**config.mk**
```make
export PLATFORM = ihp-sg13g2
export DESIGN_NAME = pmod_link_flat
export DESIGN_NICKNAME = d
export VERILOG_FILES = /design/src/rtl/pmod_link_if.sv /design/src/rtl/pmod_link.sv /design/src/flat_wrapper.sv
export SDC_FILE = /design/constraint.sdc
export NUM_CORES = 1
export LEC_CHECK = 0
export BUFFER_PORTS_ARGS = -buffer_cell sg13g2_buf_1
export CORE_UTILIZATION = 45
export DETAILED_ROUTE_END_ITERATION = 12
export PLACE_DENSITY = 0.74
export RECOVER_POWER = 25
export REMOVE_ABC_BUFFERS = 1
export SLEW_MARGIN = 10
export SYNTH_ARGS = -nofsm -noshare
export SYNTH_HDL_FRONTEND = slang
export SYNTH_SLANG_ARGS = --single-unit
```
**constraint.sdc**
```tcl
create_clock -name clk60MHz -period 1.91 [get_ports clk60MHz]
set_input_delay 0 -clock clk60MHz [delete_from_list [all_inputs] [get_ports clk60MHz]]
set_output_delay 0 -clock clk60MHz [all_outputs]
set_load 0.02 [all_outputs]
```
**src/rtl/pmod_link_if.sv**
```systemverilog
// pmod_link_if: game-logic side of the Pmod link (transmit request, received frame, link status).
interface pmod_link_if #(
  parameter int unsigned DATA_W = 7
);
  logic [DATA_W-1:0] tx_data;
  logic              tx_valid;
  logic              tx_ready;
  logic [DATA_W-1:0] rx_data;
  logic              rx_valid;
  logic              rx_changed;
  logic              link_up;

  // Game logic: issues frames, consumes received frames.
  modport master (
    output tx_data, tx_valid,
    input  tx_ready, rx_data, rx_valid, rx_changed, link_up
  );

  // Link block: accepts frames, presents received frames.
  modport slave (
    input  tx_data, tx_valid,
    output tx_ready, rx_data, rx_valid, rx_changed, link_up
  );
endinterface

```
**src/rtl/pmod_link.sv**
```systemverilog
// pmod_link: full-duplex toggle-strobe parallel link between two boards over Pmod pins,
// with input synchronisation, heartbeat resend and link-alive timeout.
module pmod_link #(
  parameter int unsigned DATA_W    = 7,
  parameter int unsigned SETUP     = 4,
  parameter int unsigned HEARTBEAT = 65536,
  parameter int unsigned TIMEOUT   = 262144
) (
  input  logic              clk60MHz,
  input  logic              rst,
  pmod_link_if.slave        link,
  output logic [DATA_W-1:0] pin_out_data,
  output logic              pin_out_strobe,
  input  logic [DATA_W-1:0] pin_in_data,
  input  logic              pin_in_strobe
);

  localparam int unsigned SET_W = (SETUP > 1) ? $clog2(SETUP) : 1;
  localparam int unsigned HB_W  = (HEARTBEAT > 1) ? $clog2(HEARTBEAT) : 1;
  localparam int unsigned TO_W  = $clog2(TIMEOUT + 1);

  localparam logic [SET_W-1:0] SET_LAST = SET_W'(SETUP - 1);
  localparam logic [HB_W-1:0]  HB_LAST  = HB_W'(HEARTBEAT - 1);
  localparam logic [TO_W-1:0]  TO_MAX   = TO_W'(TIMEOUT);
  localparam logic [TO_W-1:0]  TO_LAST  = TO_W'(TIMEOUT - 1);

  typedef enum logic [1:0] {
    IDLE = 2'd0,
    PRE  = 2'd1,
    POST = 2'd2
  } state_t;

  // ---------------------------------------------------------------- transmit
  state_t            state;
  state_t            state_nxt;
  logic [SET_W-1:0]  set_cnt;
  logic [SET_W-1:0]  set_cnt_nxt;
  logic [HB_W-1:0]   hb_cnt;
  logic [HB_W-1:0]   hb_cnt_nxt;
  logic [DATA_W-1:0] out_data_nxt;
  logic              out_strobe_nxt;
  logic              tx_ready_nxt;
  logic              start_c;
  logic              setup_done_c;

  // A frame starts on a user request or when the idle heartbeat interval expires.
  assign start_c      = (state == IDLE) && (link.tx_valid || (hb_cnt == HB_LAST));
  assign setup_done_c = (set_cnt == SET_LAST);

  // TX state register.
  always_ff @(posedge clk60MHz or posedge rst) begin
    if (rst) state <= IDLE;
    else     state <= state_nxt;
  end

  // TX next-state: IDLE -> PRE (data setup) -> POST (data hold) -> IDLE.
  always_comb begin
    state_nxt = state;
    case (state)
      IDLE:    if (start_c)      state_nxt = PRE;
      PRE:     if (setup_done_c) state_nxt = POST;
      POST:    if (setup_done_c) state_nxt = IDLE;
      default:                   state_nxt = IDLE;
    endcase
  end

  // TX outputs: next values of the pin/handshake registers and counters.
  always_comb begin
    set_cnt_nxt    = '0;
    hb_cnt_nxt     = '0;
    out_data_nxt   = pin_out_data;
    out_strobe_nxt = pin_out_strobe;
    tx_ready_nxt   = (state_nxt == IDLE);
    case (state)
      IDLE: begin
        // User data wins over a coincident heartbeat; a heartbeat keeps the old data.
        if (link.tx_valid) out_data_nxt = link.tx_data;
        if (!start_c)      hb_cnt_nxt   = hb_cnt + HB_W'(1);
      end
      PRE: begin
        if (setup_done_c) out_strobe_nxt = ~pin_out_strobe;
        else              set_cnt_nxt    = set_cnt + SET_W'(1);
      end
      POST: begin
        if (!setup_done_c) set_cnt_nxt = set_cnt + SET_W'(1);
      end
      default: ;
    endcase
  end

  // TX datapath registers.
  always_ff @(posedge clk60MHz or posedge rst) begin
    if (rst) begin
      set_cnt        <= '0;
      hb_cnt         <= '0;
      pin_out_data   <= '0;
      pin_out_strobe <= 1'b0;
      link.tx_ready  <= 1'b1;
    end else begin
      set_cnt        <= set_cnt_nxt;
      hb_cnt         <= hb_cnt_nxt;
      pin_out_data   <= out_data_nxt;
      pin_out_strobe <= out_strobe_nxt;
      link.tx_ready  <= tx_ready_nxt;
    end
  end

  // ---------------------------------------------------------------- receive
  logic [DATA_W-1:0] din_meta;
  logic [DATA_W-1:0] din_sync;
  logic              strb_meta;
  logic              strb_sync;
  logic              strb_prev;
  logic              frame_c;

  // Either strobe polarity change marks a new frame.
  assign frame_c = strb_sync ^ strb_prev;

  // Two-flop synchronisers on the asynchronous pins, plus previous-strobe flop.
  always_ff @(posedge clk60MHz or posedge rst) begin
    if (rst) begin
      din_meta  <= '0;
      din_sync  <= '0;
      strb_meta <= 1'b0;
      strb_sync <= 1'b0;
      strb_prev <= 1'b0;
    end else begin
      din_meta  <= pin_in_data;
      din_sync  <= din_meta;
      strb_meta <= pin_in_strobe;
      strb_sync <= strb_meta;
      strb_prev <= strb_sync;
    end
  end

  // Capture the frame; data is already settled because the peer holds it around the strobe.
  always_ff @(posedge clk60MHz or posedge rst) begin
    if (rst) begin
      link.rx_data    <= '0;
      link.rx_valid   <= 1'b0;
      link.rx_changed <= 1'b0;
    end else begin
      link.rx_valid   <= frame_c;
      link.rx_changed <= frame_c && (din_sync != link.rx_data);
      if (frame_c) link.rx_data <= din_sync;
    end
  end

  // ---------------------------------------------------------------- link monitor
  logic [TO_W-1:0] to_cnt;

  // Link is alive while strobe edges keep arriving within TIMEOUT cycles.
  always_ff @(posedge clk60MHz or posedge rst) begin
    if (rst) begin
      to_cnt       <= '0;
      link.link_up <= 1'b0;
    end else if (frame_c) begin
      to_cnt       <= '0;
      link.link_up <= 1'b1;
    end else if (to_cnt != TO_MAX) begin
      to_cnt <= to_cnt + TO_W'(1);
      if (to_cnt == TO_LAST) link.link_up <= 1'b0;
    end
  end

endmodule

```
**src/flat_wrapper.sv**
```systemverilog
// flat-port wrapper written by rule: the top's interface ports become plain ports
module pmod_link_flat 
#(
  parameter int unsigned DATA_W    = 7,
  parameter int unsigned SETUP     = 4,
  parameter int unsigned HEARTBEAT = 65536,
  parameter int unsigned TIMEOUT   = 262144
)
  (clk60MHz, rst, pin_out_data, pin_out_strobe, pin_in_data, pin_in_strobe, link_tx_data, link_tx_valid, link_tx_ready, link_rx_data, link_rx_valid, link_rx_changed, link_link_up);
  pmod_link_if #(.DATA_W(DATA_W)) link_i ();
  input  logic clk60MHz;
  input  logic rst;
  output logic [DATA_W-1:0] pin_out_data;
  output logic pin_out_strobe;
  input  logic [DATA_W-1:0] pin_in_data;
  input  logic pin_in_strobe;
  input wire logic [$bits(link_i.tx_data)-1:0] link_tx_data;
  input wire logic [$bits(link_i.tx_valid)-1:0] link_tx_valid;
  output wire logic [$bits(link_i.tx_ready)-1:0] link_tx_ready;
  output wire logic [$bits(link_i.rx_data)-1:0] link_rx_data;
  output wire logic [$bits(link_i.rx_valid)-1:0] link_rx_valid;
  output wire logic [$bits(link_i.rx_changed)-1:0] link_rx_changed;
  output wire logic [$bits(link_i.link_up)-1:0] link_link_up;
  assign link_i.tx_data = link_tx_data;
  assign link_i.tx_valid = link_tx_valid;
  assign link_tx_ready = link_i.tx_ready;
  assign link_rx_data = link_i.rx_data;
  assign link_rx_valid = link_i.rx_valid;
  assign link_rx_changed = link_i.rx_changed;
  assign link_link_up = link_i.link_up;
  pmod_link #(.DATA_W(DATA_W), .SETUP(SETUP), .HEARTBEAT(HEARTBEAT), .TIMEOUT(TIMEOUT)) u_core (.clk60MHz(clk60MHz), .rst(rst), .link(link_i), .pin_out_data(pin_out_data), .pin_out_strobe(pin_out_strobe), .pin_in_data(pin_in_data), .pin_in_strobe(pin_in_strobe));
endmodule
```
==> qor.txt, run 1 <==
Final hold viol count -> 0
Slew @ Worst Pin -> 358 ps
Synth Flop Type -> dfrbpq_1
Residual antenna-violating net count after detailed routing -> 0
DRC violations left -> 0
Total Routing Usage GR -> 5.66%
Setup Fix Bufs, Post-CTS -> 0
First-pass GRT wire length -> 13600 um
Post-synthesis cell type count -> 29
Most common library cells after synthesis -> dfrbpq_1 (75), nor2_1 (32), xnor2_1 (19)
Max Cap Viol -> 0
Pwr Total -> 3900 uW
Fmax -> 753 MHz
Per-cell routed wire length -> 23.6 um
Row count -> 29
Worst Setup End Kind -> flip-flop
Post-synth top area share -> 64.4%
Final worst path period share -> 69.5%
DP HPWL -> 5550 um
Pins over their fanout limit -> 1
Largest net degree at the start of global routing -> 17
GR Layer Usage Metal3 -> 7.59%
Tapcells -> 0
Hold buffers post-CTS -> 16
Worst Hold Class -> input port to asynchronous set/reset pin
Metal4 layer usage reported by global route -> 0%
Final Net Count -> 364
Syn Inst Count -> 265
Top-count cell post-synth -> dfrbpq_1
Pwr dens -> 581 mW/mm^2
Clock Skews -> 3.68 ps
I/O pins -> 37
Final Max Slew Viols -> 0
Failing checks -> fanout limit
Synth warnings -> 1
Drt initial violations -> 115
Busiest grt layer -> Metal2
Slew headroom -> 85.7%
Skew-Pair Late Insertion Delay -> 330 ps
Initial core utilization -> 46.4%
Worst Setup Slack, final -> 582 ps
Placeable core area -> 0.0123 mm^2
Vias per inst -> 5.98
Proportion of layout cells with a drive suffix above 1 -> 5.44%
Die width -> 148 um
Filler cell count -> 637
P&R area growth vs syn -> 17.6%
Largest buffer count on any clock path -> 2
Status -> finished with violations
Finish-stage setup viols -> 0
Cell taking the most area after synthesis -> dfrbpq_1
Final WL -> 8220 um
Antenna violations before repair -> 0
# port buffers -> 36
Ant diodes -> 0
Pre-CTS WS -> 604 ps
Synth Cell Area -> 0.00571 mm^2
Metal2 usage -> 16.1%
CTS Buf Count -> 17
Startpoint Class -> flip-flop
Worst Path Max Fanout -> 8
Multi-input gate area -> 0.00190 mm^2
Worst Path Arrival -> 1530 ps
Die Height -> 148 um
Gpl congestion -> 0.470
Post-cts gate resize count -> 0
Die area -> 0.0218 mm^2
Final setup TNS -> 0 ps
Via count -> 2086
P_leak -> 0.392 uW
Clock-pin slew on the worst setup and hold paths -> 30 ps
RSZ-0062 raised after global routing -> no
Largest cells by area after synthesis -> dfrbpq_1 (64%), mux2_1 (5.1%), xnor2_1 (4.8%)
CTS tree -> done
Syn Area/Cell -> 21.5 um^2
Critical Path RT -> 2110 ps
Grt total ovfl -> 0
Yosys reg bits -> 75
H-tree depth -> 4
Sequential Area -> 0.00367 mm^2
DRT Pass-1 Iters -> 4
Post-layout util -> 54.5%
Seq/Total Area, Yosys -> 64.4%
Vias in the first global route -> 2150
Critical path class -> flip-flop to flip-flop
Root buf cell -> buf_4
Clk sinks -> 75
Peak supply drop -> 11000 uV
Crit path time final -> 1330 ps
cell type report:
| class | instances | share of cell area, % |
|---|---|---|
| Sequential cell | 75 | 54.7 |
| Multi-Input combinational cell | 170 | 28.4 |
| Timing Repair Buffer | 69 | 9.62 |
| Clock buffer | 17 | 5.84 |
| Inverter | 13 | 1.05 |
| Clock inverter | 5 | 0.405 |
cells by family after synthesis:
family	after synthesis	synth area share [%]
AOI/OAI and AO/OA	15	2.57
DFF	75	64.4
muxes	16	5.09
xor gates and xnor gates	37	9.41
buffers and inverters	20	2.29
and+or+nand+nor	102	16.3
per-stage QoR:
step | hold WS [ps] | cell area [um^2] | instances
finish | 16.0 | 6710 | 349
detailed placement | 85.1 | 6030 | 311
global route | 26.1 | 6710 | 349
CTS | 24.9 | 6710 | 349
global placement | 85.1 | 6030 | 311
floorplan | 32.2 | 5650 | 258
sequential cells by signal, summed over array words and instances (netlist names):
| signal | flops |
|---|---|
| u_core.link.rx_changed | 1 |
| u_core.strb_meta | 1 |
| u_core.hb_cnt | 16 |
| u_core.din_meta | 7 |
| u_core.state | 2 |
| u_core.link.tx_ready | 1 |
| u_core.link.rx_valid | 1 |
| u_core.strb_sync | 1 |
| u_core.din_sync | 7 |
| u_core.strb_prev | 1 |
| u_core.link.link_up | 1 |
| u_core.pin_out_strobe | 1 |
| u_core.link.rx_data | 7 |
| u_core.set_cnt | 2 |
| u_core.to_cnt | 19 |
| u_core.pin_out_data | 7 |
metal layers:
| metal | vias up | wire length [um] |
|---|---|---|
| Metal5 | - | 0 |
| Metal4 | 0 | 175 |
| Metal3 | 33 | 3000 |
| Metal2 | 925 | 5050 |
| Metal1 | 1128 | - |
final timing paths:
check / start / endpoint / slack, ps / cells past startpoint
setup / recovery: u_core.to_cnt[2] / u_core.to_cnt[15] / 580 / 5
hold / removal: rst / u_core.to_cnt[1] / 20 / 2
setup reg to reg: u_core.to_cnt[2] / u_core.to_cnt[15] / 580 / 5
hold reg to reg: u_core.din_meta[2] / u_core.din_sync[2] / 190 / 0
max in group asynchronous: rst / u_core.hb_cnt[13] / 1360 / 4
min in group clk60MHz: pin_in_strobe / u_core.strb_meta / 130 / 2
critical path: stages (launching register included):
cell	delay (ps)
dfrbpq_1	240
nand4_1	290
or4_1	280
buf_1	150
or3_1	170
a21oi_1	70
power by group:
| group | switching (uW) | internal [uW] |
|---|---|---|
| Combinational | 232 | 194 |
| Sequential | 91.3 | 2360 |
| Clock | 389 | 638 |
cell usage in the layout, fill, tap and decap left out:
cell / instances
dfrbpq_1: 75
xnor2_1: 19
o21ai_1: 6
and2_1: 3
inv_1: 18
dlygate4sd3_1: 16
buf_8: 16
mux2_1: 16
a21o_1: 1
or4_1: 1
buf_1: 53
nand2_1: 11
nand2b_1: 1
nand4_1: 9
a21oi_1: 6
nor2b_1: 2
a22oi_1: 1
buf_4: 1
nand3_1: 6
and4_1: 3
and3_1: 1
nor4_1: 7
nor2_2: 1
nor3_2: 1
nor3_1: 18
nor2_1: 32
a221oi_1: 1
xor2_1: 18
or3_1: 5
or2_1: 1
Note: power is estimated with default switching activity, not from simulation.
==> run 2, diff against run 1 <==
clock period = 1.3 ns   (was 1.91 ns; I/O delays follow)
==> qor.txt, run 2 (synthesis results as in run 1) <==
P_sw -> 1030 uW (+44%)
DP HPWL -> 5670 um (+2.1%)
Worst Setup End Kind -> flip-flop
Failing checks -> fanout limit
Sequential share of power -> 62.7% (about the same)
Post-layout util -> 55.3% (+0.74 points)
Crit-path cells -> nand4_1 > or4_1 > buf_1 > or3_1 > a21oi_1
Internal power -> 4690 uW (+47%)
Startpoint Class -> flip-flop
Die width -> 148 um (unchanged)
Tapcells -> 0 (unchanged)
Crit-path max cell delay -> 270 ps (-20 ps)
DRC violations left -> 0 (unchanged)
Clock-pin slew on the worst setup and hold paths -> 30 ps (about the same)
Slew headroom -> 88.3% (+2.6 points)
Proportion of layout cells with a drive suffix above 1 -> 5.59% (+0.14 points)
Worst Hold Class -> input port to flip-flop
Multi-input gate area -> 0.00190 mm^2 (unchanged)
# port buffers -> 36 (unchanged)
Pre-CTS WS -> 98.3 ps (-506 ps)
Sequential Area -> 0.00367 mm^2 (unchanged)
Pins over their fanout limit -> 1 (unchanged)
Root buf cell -> buf_4
Status -> finished with violations
Slew @ Worst Pin -> 293 ps (-64.4 ps)
Residual antenna-violating net count after detailed routing -> 0 (unchanged)
Drt initial violations -> 127 (+10%)
Finish-stage setup viols -> 0 (unchanged)
H-tree depth -> 4 (unchanged)
Non-Filler Instances -> 358 (+2.6%)
Post-cts gate resize count -> 0 (unchanged)
Skew-Pair Late Insertion Delay -> 330 ps (about the same)
Top reg by flops -> u_core.to_cnt
Final Max Slew Viols -> 0 (unchanged)
Final WL -> 8010 um (-2.6%)
Critical Path RT -> 1500 ps (-610 ps)
Final setup TNS -> 0 ps (unchanged)
Antenna violations before repair -> 0 (unchanged)
CP Buf/Inv Count -> 1 (unchanged)
Vias in the first global route -> 2229 (+3.7%)
Row count -> 29 (unchanged)
DRT Pass-1 Iters -> 4 (unchanged)
Grt total ovfl -> 0 (unchanged)
Peak supply drop -> 6550 uV (-40%)
Worst Setup Slack, final -> 114 ps (-468 ps)
Per-cell routed wire length -> 22.4 um (-5.0%)
Final worst path period share -> 91.2% (+22 points)
Clk pwr share -> 26.5% (+0.2 points)
FF-to-FF setup slack -> 110 ps (-470 ps)
Largest net degree at the start of global routing -> 17 (unchanged)
Final hold viol count -> 0 (unchanged)
Switch share -> 18.0% (-0.30 points)
First-pass GRT wire length -> 13600 um (-0.21%)
Crit path time final -> 1190 ps (-142 ps)
P&R area growth vs syn -> 19.2%
Top flop regs -> u_core.to_cnt x19, u_core.hb_cnt x16
Final Net Count -> 373 (+2.5%)
Clock Skews -> 8.35 ps (+4.67 ps)
Top delay family on crit path -> simple AND/OR/NAND/NOR gates
Gpl congestion -> 0.469 (-0.15%)
Pwr dens -> 840 mW/mm^2 (+45%)
Die Height -> 148 um (unchanged)
Filler cell count -> 611 (-4.1%)
Logic pwr share -> 10.8% (about the same)
Die area -> 0.0218 mm^2 (unchanged)
Fmax -> 843 MHz (+12%)
RSZ-0062 raised after global routing -> no
Largest buffer count on any clock path -> 2 (unchanged)
Initial core utilization -> 46.4% (unchanged)
CTS tree -> done
Via count -> 2091 (+0.24%)
Finished Cell Area -> 0.00680 mm^2 (+1.4%)
Placed cell area -> 0.00609 mm^2 (+0.87%)
Placed Instances -> 318 (+2.3%)
I/O pins -> 37 (unchanged)
Vias per inst -> 5.84 (-2.3%)
Critical path class -> flip-flop to flip-flop
Most frequent cells in the layout -> dfrbpq_1 (75), buf_1 (60), nor2_1 (32)
Max Cap Viol -> 0 (unchanged)
Placeable core area -> 0.0123 mm^2 (unchanged)
Number of flip-flops in the largest register -> 19 (unchanged)
Worst Path Arrival -> 1390 ps (-140 ps)
CTS Buf Count -> 17 (unchanged)
Commonest non-fill, non-tap cell in the layout -> dfrbpq_1
Clk sinks -> 75 (unchanged)
Worst Path Max Fanout -> 7 (-1)
Ant diodes -> 0 (unchanged)
P_leak -> 0.392 uW (about the same)
Slowest CP cell -> or4_1
Total Routing Usage GR -> 5.54% (-0.12 points)
==> run 2: layout make-up <==
class,count,area share (%)
Clock buffer,17,5.76
Sequential cell,75,54.0
Clock inverter,5,0.400
Timing Repair Buffer,78,10.8
Inverter,13,1.04
Multi-Input combinational cell,170,28.0
==> run 2: repair_timing <==
action	in CTS	in global routing
setup buffers	0	1
endpoints found under the hold margin	20	0
hold buffers	17	0
endpoints found under the setup margin	0	6
==> run 2: power groups by stage <==
stage / clock (uW) / sequential (uW) / combinational [uW]
4_1_cts: 1540 / 3590 / 630
3_5_place_dp: 0 / 3620 / 595
5_1_grt: 1640 / 3610 / 693
3_3_place_gp: 0 / 3600 / 588
6_report: 1510 / 3580 / 619
2_1_floorplan: 0 / 3700 / 309
==> run 2: path summary, 6_finish.rpt <==
kind,startpoint,endpoint,cells past startpoint
min in group asynchronous,rst,u_core.to_cnt[2],3
min reg2reg,u_core.din_meta[2],u_core.din_sync[2],0
max reg2reg,u_core.to_cnt[1],u_core.to_cnt[16],5
min,pin_in_strobe,u_core.strb_meta,2
max,u_core.to_cnt[1],u_core.to_cnt[16],5
max in group asynchronous,rst,u_core.pin_out_data[2],5
==> run 2: layer usage <==
metal   vias to the layer above  part of all wire (%)  GRT usage (%)  wire, um
Metal5                        -                     0              0         0
Metal4                        0                   1.0              0        81
Metal3                       23                    41           7.88      3250
Metal2                      922                    58           15.2      4680
Metal1                     1146                     -              -         -
==> run 2: through the flow <==
stage | hold WS, ps | total power, uW
global placement | 85.8 | 4190
floorplan | 32.2 | 4000
CTS | 110 | 5760
global route | 87.1 | 5950
detailed placement | 83.9 | 4210
finish | 119 | 5720
==> run 3, diff against run 2 <==
BUFFER_PORTS_ARGS = unset   (was -buffer_cell sg13g2_buf_1)
DONT_BUFFER_PORTS = 1   (was unset)
PLACE_DENSITY = 0.71   (was 0.74)
clock period = 1.38 ns   (was 1.3 ns; I/O delays follow)
==> qor.txt, run 3 (synthesis results as in run 1) <==
Peak supply drop -> 10100 uV (+54%)
Drt initial violations -> 95 (-25%)
CTS tree -> done
Pwr dens -> 816 mW/mm^2 (-2.8%)
Crit path time final -> 1200 ps (+10.8 ps)
# port buffers -> 0 (-100%)
Crit-path cells -> and4_1 > nand4_1 > or3_1 > a221oi_1
Placed Instances -> 281 (-12%)
Setup Fix Bufs, Post-CTS -> 0 (unchanged)
Multi-input gate area -> 0.00190 mm^2 (unchanged)
Row count -> 29 (unchanged)
DP HPWL -> 5710 um (+0.69%)
Largest buffer count on any clock path -> 2 (unchanged)
First-pass GRT wire length -> 13100 um (-3.3%)
P&R area growth vs syn -> 14.4%
Root buf cell -> buf_4
Busiest grt layer -> Metal2
Antenna violations before repair -> 0 (unchanged)
Slowest CP cell -> dfrbpq_1
Die area -> 0.0218 mm^2 (unchanged)
Status -> finished with violations
DRT Pass-1 Iters -> 4 (unchanged)
Number of flip-flops in the largest register -> 19 (unchanged)
Fmax -> 835 MHz (-0.90%)
Clk sinks -> 75 (unchanged)
Top delay family on crit path -> simple AND/OR/NAND/NOR gates
P_leak -> 0.404 uW (+2.9%)
Final Max Slew Viols -> 0 (unchanged)
Total Routing Usage GR -> 5.43% (-0.12 points)
Proportion of layout cells with a drive suffix above 1 -> 6.54% (+0.96 points)
Non-Filler Instances -> 321 (-10%)
Most frequent cells in the layout -> dfrbpq_1 (75), nor2_1 (32), buf_1 (21)
Skew-Pair Late Insertion Delay -> 330 ps (about the same)
Die width -> 148 um (unchanged)
Failing checks -> fanout limit
Grt total ovfl -> 0 (unchanged)
Metal2 usage -> 14.6% (-0.59 points)
Critical Path RT -> 1570 ps (+70 ps)
Tapcells -> 0 (unchanged)
Largest net degree at the start of global routing -> 17 (unchanged)
DRC violations left -> 0 (unchanged)
Final WL -> 8100 um (+1.1%)
Per-cell routed wire length -> 25.2 um (+13%)
Gpl congestion -> 0.471 (+0.32%)
WHS Endpoint -> u_core.din_meta[4]
I/O pins -> 37 (unchanged)
Metal4 Routed Length -> 88 um (+8.6%)
FF-to-FF setup slack -> 180 ps (+70 ps)
Final worst path period share -> 86.7% (-4.5 points)
RSZ-0062 raised after global routing -> no
R2r startpoint -> u_core.hb_cnt[1]
Hold Startpoint -> pin_in_data[4]
Commonest non-fill, non-tap cell in the layout -> dfrbpq_1
Worst hold stages -> 1 (-1)
Top reg by flops -> u_core.to_cnt
Placeable core area -> 0.0123 mm^2 (unchanged)
Residual antenna-violating net count after detailed routing -> 0 (unchanged)
H-tree depth -> 4 (unchanged)
Critical path class -> flip-flop to flip-flop
Slew headroom -> 87.3% (-1.0 points)
GR Layer Usage Metal3 -> 7.93% (+0.049 points)
Wire length on Metal2 -> 4900 um (+4.7%)
Vias in the first global route -> 2056 (-7.8%)
Metal4 layer usage reported by global route -> 0% (unchanged)
Die Height -> 148 um (unchanged)
Worst Setup End Kind -> flip-flop
Clock-pin slew on the worst setup and hold paths -> 30 ps (about the same)
Pins over their fanout limit -> 1 (unchanged)
Slew @ Worst Pin -> 320 ps (+26.3 ps)
Pre-CTS WS -> 204 ps (+105 ps)
Worst r2r dst -> u_core.state[0]
Worst Hold Class -> input port to flip-flop
CP Buf/Inv Count -> 0 (-1)
CTS Buf Count -> 17 (unchanged)
Max Cap Viol -> 0 (unchanged)
Metal3 WL -> 3110 um (-4.2%)
Post-layout util -> 53.1% (-2.2 points)
Filler cell count -> 639 (+4.6%)
Startpoint Class -> flip-flop
Sequential Area -> 0.00367 mm^2 (unchanged)
Vias per inst -> 6.16 (+5.5%)
Worst R2R Path Depth -> 4 (-1)
Finish-stage setup viols -> 0 (unchanged)
Top flop regs -> u_core.to_cnt x19, u_core.hb_cnt x16
Ant diodes -> 0 (unchanged)
Worst Path Arrival -> 1380 ps (about the same)
Final Net Count -> 336 (-9.9%)
Via count -> 1978 (-5.4%)
Initial core utilization -> 46.4% (unchanged)
Worst Setup Slack, final -> 183 ps (+69.2 ps)
Final hold viol count -> 0 (unchanged)
Crit-path max cell delay -> 230 ps (-40 ps)
Worst Path Max Fanout -> 5 (-2)
Clock Skews -> 6.03 ps (-2.32 ps)
## run 3: cell types whose count changed in the layout (fill, tap and decap cells not counted), sizes merged
cell and delta:
dlygate4sd3 +1, buf -38
## run 3: cell type report
| cell class | count | area share, % |
|---|---|---|
| Multi-Input combinational cell | 170 | 29.1 |
| Clock inverter | 5 | 0.417 |
| Clock buffer | 17 | 6.00 |
| Timing Repair Buffer | 41 | 7.11 |
| Inverter | 13 | 1.08 |
| Sequential cell | 75 | 56.3 |
## run 3: timing repair
action | 4_1_cts | 5_1_grt
gates resized for setup | 0 | 0
hold buffers | 18 | 0
hold endpoints to repair | 25 | 0
## run 3: worst max path at each step
stage / from / to / slack, ps / cells past startpoint
5_1_grt: u_core.hb_cnt[1] / u_core.hb_cnt[15] / 100 / 4
2_1_floorplan: rst / u_core.din_meta[0] / -130 / 1
6_report: u_core.hb_cnt[1] / u_core.state[0] / 180 / 4
3_5_place_dp: u_core.hb_cnt[1] / u_core.hb_cnt[15] / 200 / 4
4_1_cts: u_core.hb_cnt[1] / u_core.hb_cnt[15] / 190 / 4
3_3_place_gp: u_core.hb_cnt[0] / u_core.hb_cnt[1] / 250 / 4
## run 3: report_power, final
group,internal (uW),switching [uW]
logic,219,184
registers,3260,236
clock network,883,545
## run 3: per-stage QoR
| stage | hold slack, ps | setup TNS, ps | total power (uW) | cell area, um^2 |
|---|---|---|---|---|
| after floorplan | 32.2 | -9930 | 3770 | 5650 |
| after global placement | 32.5 | 0 | 3880 | 5820 |
| after detailed placement | 32.5 | 0 | 3890 | 5820 |
| after CTS | 44.0 | 0 | 5370 | 6530 |
| after global routing | 17.9 | 0 | 5540 | 6530 |
| final | 58.4 | 0 | 5330 | 6530 |
## run 3: layer usage
layer / vias to the layer above / share of wire, %
Metal1: 1072 / -
Metal2: 884 / 60
Metal3: 22 / 38
Metal4: 0 / 1.1
Metal5: - / 0
